### src/rtl/rgf_pkg.sv
// Shared defaults, address-width derivation and word/address types for the
// multi-port register file.
package rgf_pkg;
    localparam int XLEN_DEF  = 32;
    localparam int NREGS_DEF = 32;

    function automatic int rgf_aw(input int nregs);
        return (nregs <= 2) ? 1 : $clog2(nregs);
    endfunction

    typedef logic [rgf_aw(NREGS_DEF)-1:0] rgf_addr_t;
    typedef logic [XLEN_DEF-1:0]          rgf_word_t;
endpackage

### src/rtl/rgf_scoreboard.sv
// Per-register pending flags for RAW detection; optional same-cycle clear
// forwarding when RGF_BYPASS_EN is defined.
module rgf_scoreboard import rgf_pkg::*; #(
    parameter int NREGS = NREGS_DEF,
    parameter int NRD   = 2,
    parameter int NWR   = 2
) (
    input  logic                                clk,
    input  logic                                rst,
    input  logic [NRD-1:0][rgf_aw(NREGS)-1:0]   rn,
    output logic [NRD-1:0]                      pend,
    input  logic                                iss_v,
    input  logic [rgf_aw(NREGS)-1:0]            iss_rd,
    input  logic [NWR-1:0]                      we,
    input  logic [NWR-1:0][rgf_aw(NREGS)-1:0]   wn,
    input  logic [NWR-1:0]                      wclr
);
    logic [NREGS-1:0] pend_q, pend_d;

    // Clears first, then the set, so a new producer supersedes a retiring one.
    always_comb begin
        pend_d = pend_q;
        for (int j = 0; j < NWR; j++) begin
            if (we[j] && wclr[j] && wn[j] != '0) pend_d[wn[j]] = 1'b0;
        end
        if (iss_v && iss_rd != '0) pend_d[iss_rd] = 1'b1;
        pend_d[0] = 1'b0;
    end

    always_ff @(posedge clk or posedge rst) begin
        if (rst) pend_q <= '0;
        else     pend_q <= pend_d;
    end

    always_comb begin
        pend = '0;
        for (int i = 0; i < NRD; i++) begin
            pend[i] = (rn[i] != '0) && pend_q[rn[i]];
`ifdef RGF_BYPASS_EN
            begin
                logic byp_clr;
                byp_clr = 1'b0;
                for (int j = 0; j < NWR; j++) begin
                    if (we[j] && wn[j] == rn[i]) byp_clr = wclr[j];
                end
                if (byp_clr && !(iss_v && iss_rd == rn[i])) pend[i] = 1'b0;
            end
`endif
        end
    end
endmodule

### src/rtl/rgf_mp.sv
// Multi-port integer register file: NRD combinational reads, NWR prioritised
// writes, x0 hardwired to zero. RGF_BYPASS_EN enables write-to-read forwarding.
module rgf_mp import rgf_pkg::*; #(
    parameter int XLEN  = XLEN_DEF,
    parameter int NREGS = NREGS_DEF,
    parameter int NRD   = 2,
    parameter int NWR   = 2
) (
    input  logic                                clk,
    input  logic                                rst,
    input  logic [NRD-1:0][rgf_aw(NREGS)-1:0]   rn,
    output logic [NRD-1:0][XLEN-1:0]            val,
    output logic [NRD-1:0]                      pend,
    input  logic                                iss_v,
    input  logic [rgf_aw(NREGS)-1:0]            iss_rd,
    input  logic [NWR-1:0]                      we,
    input  logic [NWR-1:0][rgf_aw(NREGS)-1:0]   wn,
    input  logic [NWR-1:0][XLEN-1:0]            data,
    input  logic [NWR-1:0]                      wclr
);
    logic [NREGS-1:0][XLEN-1:0] regs_q, regs_d;

    // Ascending port order: the highest-index writer to a register lands last.
    always_comb begin
        regs_d = regs_q;
        for (int j = 0; j < NWR; j++) begin
            if (we[j] && wn[j] != '0) regs_d[wn[j]] = data[j];
        end
        regs_d[0] = '0;
    end

    always_ff @(posedge clk or posedge rst) begin
        if (rst) regs_q <= '0;
        else     regs_q <= regs_d;
    end

    always_comb begin
        val = '0;
        for (int i = 0; i < NRD; i++) begin
            if (!rst && rn[i] != '0) begin
                val[i] = regs_q[rn[i]];
`ifdef RGF_BYPASS_EN
                for (int j = 0; j < NWR; j++) begin
                    if (we[j] && wn[j] == rn[i]) val[i] = data[j];
                end
`endif
            end
        end
    end

    rgf_scoreboard #(
        .NREGS (NREGS),
        .NRD   (NRD),
        .NWR   (NWR)
    ) u_sb (
        .clk    (clk),
        .rst    (rst),
        .rn     (rn),
        .pend   (pend),
        .iss_v  (iss_v),
        .iss_rd (iss_rd),
        .we     (we),
        .wn     (wn),
        .wclr   (wclr)
    );
endmodule

### config.mk
export PLATFORM = asap7
export DESIGN_NAME = rgf_mp
export DESIGN_NICKNAME = d
export VERILOG_FILES = /design/src/rtl/rgf_pkg.sv /design/src/rtl/rgf_scoreboard.sv /design/src/rtl/rgf_mp.sv
export SDC_FILE = /design/constraint.sdc
export NUM_CORES = 2
export LEC_CHECK = 0
export BUFFER_PORTS_ARGS = -buffer_cell BUFx2_ASAP7_75t_R
export CAP_MARGIN = 20
export CORE_MARGIN = 1
export CORE_UTILIZATION = 60
export CORNER = BC
export CTS_CLUSTER_DIAMETER = 25
export CTS_CLUSTER_SIZE = 28
export DETAILED_ROUTE_END_ITERATION = 16
export HOLD_SLACK_MARGIN = 8.0
export PLACE_DENSITY = 0.81
export REMOVE_ABC_BUFFERS = 1
export SLEW_MARGIN = 20
export SYNTH_ARGS = -nofsm -noshare
export SYNTH_HDL_FRONTEND = slang
export SYNTH_SLANG_ARGS = --single-unit
### constraint.sdc
# times in ps, capacitances in fF
create_clock -name clk -period 7940 [get_ports clk]
set_clock_uncertainty 5 [all_clocks]
set_input_delay 1588 -clock clk [delete_from_list [all_inputs] [get_ports clk]]
set_output_delay 1588 -clock clk [all_outputs]
set_load 5 [all_outputs]
==> run metrics <==
status=finished with violations; failing checks=max-slew violations; die area=0.00205 sq mm; worst skew pair latency=76 ps; number of vias per cell=10.8; number of routed nets with antenna violations=0; cell-by-cell trace of the critical path=BUFx8, BUFx16f, BUFx6f, BUFx6f, BUFx3, OA211x2, OA222x2, OA21x2, AO32x1, BUFx2; Cell Rows=160; post-synthesis cell count=8597; Final nets=9019; Yosys warning count=1; Netlist Area Pre-Place=0.00112 sq mm; Post-CTS Setup Bufs=0; leak pwr=578 nW; post_cts resized=0; synth top area cells=DFFASRHQNx1 34%, OA211x2 9.9%, AO221x1 8.7%; Slew @ Worst Pin=378 ps; # port buffers=161; Diodes inserted=0; final setup fails=0; Residual DRC=0; IO Count=162; maximum vdd drop=0.000511 V; min Tclk post-route=3747 ps; Final Hold Viols=0; crit path buf inv count=6; die width=45.3 microns; FMAX=0.267 GHz; Worst-path clk slew=17 ps; share of post-route cells with drive strength above 1=29.7%; Layout area overhead=2.17%; r2r startpoint=regs_q[859]$_DFF_PP0_; wire per inst=4.46 microns; largest net degree at the start of global routing=134; Max Cap Viol=0; Core ar.=0.00187 sq mm; max-slew violations=33; CP Data Required Time=6347 ps; clock buffer depth=3; most instantiated library cell after synthesis=NAND2x1; CTS tree=built; final setup TNS=0 ps; share of flip-flops with an asynchronous set or reset=100%; fin crit share=47.2%; clock buffer count from CTS=42; M4 Wirelength=10400 microns; die span in y=45.3 microns; via count=101000; Most Frequent Cell on Critical Path=BUFx6f; Setup CP Type=in2out; Worst setup EP type=primary output; Pre-Repair DR Iteration Count=7; FILL cells=9642; DP Wirelength=22700 microns; global placer's final weighted congestion=0.637; WL final=41600 microns; global-route wire length before repair=56600 microns; drt initial violations=5168; Critical-path top delay cell=BUFx3; synth unique cells=37; Yosys reg bits=1023; Initial Util=60.2%; Critical Path End=val[63]; Hold/Removal Path Class=reg2reg; reg2reg end=regs_q[859]$_DFF_PP0_; synth cell count leaders=1061 x NAND2x1, 1023 x DFFASRHQNx1, 953 x OA211x2; M3 Wirelength=18800 microns; H-tree Lvls=2; Worst Setup SP=rn[5]; vias in the first global route=84200; critical path depth=10; Tot Pwr=0.749 mW; Top Metal Used=M7; Crit Path Max Fanout=102; sequential element share of the synthesized area=34.5%; Crit path largest cell delay=71 ps; CTS sink count=1023; Root Driver=BUFx16f; total gr overflow=0; PwrDens=652 mW/mm^2; Slew Limit Headroom=-18.0%; r2r worst-path depth=3; Worst EP arrival=2154 ps; M2 WL=9390 microns; # hold bufs at CTS=0; Main synth FF type=DFFASRHQNx1; cell family with the largest share of critical-path delay=buffers and inverters; Avg Inst Size Synth=0.131 sq um; Total Routing Usage GR=23.1%; CP Launch Type=input port; top cell type's share of synthesized area=34.5%; RSZ-0062 raised after global routing=no; largest area contributor in the netlist=DFFASRHQNx1; reg2reg setup slack=7818 ps
routing by layer:
metal / track usage, % / vias up
M7: 0.417 / -
M6: 0.316 / 27
M5: 8.10 / 207
M4: 13.1 / 2359
M3: 45.2 / 15400
M2: 47.6 / 52200
M1: - / 30500
final cells by class:
class | instances | area [sq um] | share of cell area [%]
clock buffer | 43 | 18.2 | 1.59
clock inverter | 2 | 0.496 | 0.0432
inverter | 541 | 23.9 | 2.08
multi-input combinational | 5969 | 630 | 54.9
sequential | 1023 | 388 | 33.8
tap | 401 | 11.7 | 1.02
tie | 1023 | 44.7 | 3.90
timing repair buffer | 323 | 31.2 | 2.72
worst min-delay path by stage:
stage / start / to / slack, ps / cells past startpoint
finish: u_sb.pend_q[2]$_DFF_PP0_ / u_sb.pend_q[2]$_DFF_PP0_ / 45 / 2
global route: u_sb.pend_q[2]$_DFF_PP0_ / u_sb.pend_q[2]$_DFF_PP0_ / 47 / 2
CTS: u_sb.pend_q[2]$_DFF_PP0_ / u_sb.pend_q[2]$_DFF_PP0_ / 45 / 2
detailed placement: u_sb.pend_q[2]$_DFF_PP0_ / u_sb.pend_q[2]$_DFF_PP0_ / 44 / 2
global placement: u_sb.pend_q[2]$_DFF_PP0_ / u_sb.pend_q[2]$_DFF_PP0_ / 44 / 2
floorplan: u_sb.pend_q[2]$_DFF_PP0_ / u_sb.pend_q[2]$_DFF_PP0_ / 42 / 2
per-stage QoR:
stage / hold WS [ps] / cells / util, % / setup WS, ps / instance area [sq um]
global placement: 43.6 / 9258 / 60.2 / 4283 / 1120
global route: 46.6 / 9325 / 61.5 / 4212 / 1150
detailed placement: 44.5 / 9266 / 60.3 / 4285 / 1130
CTS: 44.7 / 9311 / 61.3 / 4287 / 1140
finish: 45.3 / 9325 / 61.5 / 4193 / 1150
floorplan: 42.2 / 8556 / - / 2223 / 1090
state kept, by name (all words and copies together) (netlist names):
signal	cells
regs_q	992
u_sb.pend_q	31
cells by family after synthesis:
family | Yosys count | share of synthesized area (%)
AO/OA/AOI/OAI | 3522 | 36.8
flip-flops | 1023 | 34.5
buffers and inverters | 1604 | 9.52
other | 1 | 0.00389
AND/OR/NAND/NOR | 2447 | 19.2
worst reg2reg max path: stages (launching register included):
cell	delay (ps)
DFFASRHQNx1	54
NOR2x1	12
AO221x1	22
OA21x2	17
power by group:
| group | total [mW] | leakage (nW) | switching, mW | internal [mW] |
|---|---|---|---|---|
| sequential | 0.313 | 125 | 0.0565 | 0.257 |
| clock | 0.139 | 19.3 | 0.0687 | 0.0702 |
| combinational | 0.297 | 434 | 0.129 | 0.167 |
cell usage in the layout (no fill, tap or decap), drive strengths merged:
cell type / synthesis / layout
OAI21: 14 / 14
NOR2: 692 / 692
AOI221: 16 / 16
INV: 541 / 542
TIEHI: 1 / 1023
DFFASRHQN: 1023 / 1023
OA21: 841 / 841
OAI22: 15 / 15
OR5: 4 / 4
AO21: 422 / 422
OR2: 44 / 44
NOR3: 1 / 1
OR3: 127 / 127
AND2: 360 / 360
AO22: 8 / 8
AO221: 668 / 668
AO33: 16 / 16
CKINVDC: 0 / 1
AND4: 14 / 14
AND3: 54 / 54
NAND2: 1061 / 1061
AOI22: 78 / 78
BUF: 1063 / 366
AOI211: 25 / 25
AOI21: 342 / 342
OA211: 953 / 953
OR4: 90 / 90
AO222: 5 / 5
OA222: 22 / 22
AO32: 97 / 97
Note: power is estimated with default switching activity, not from simulation.
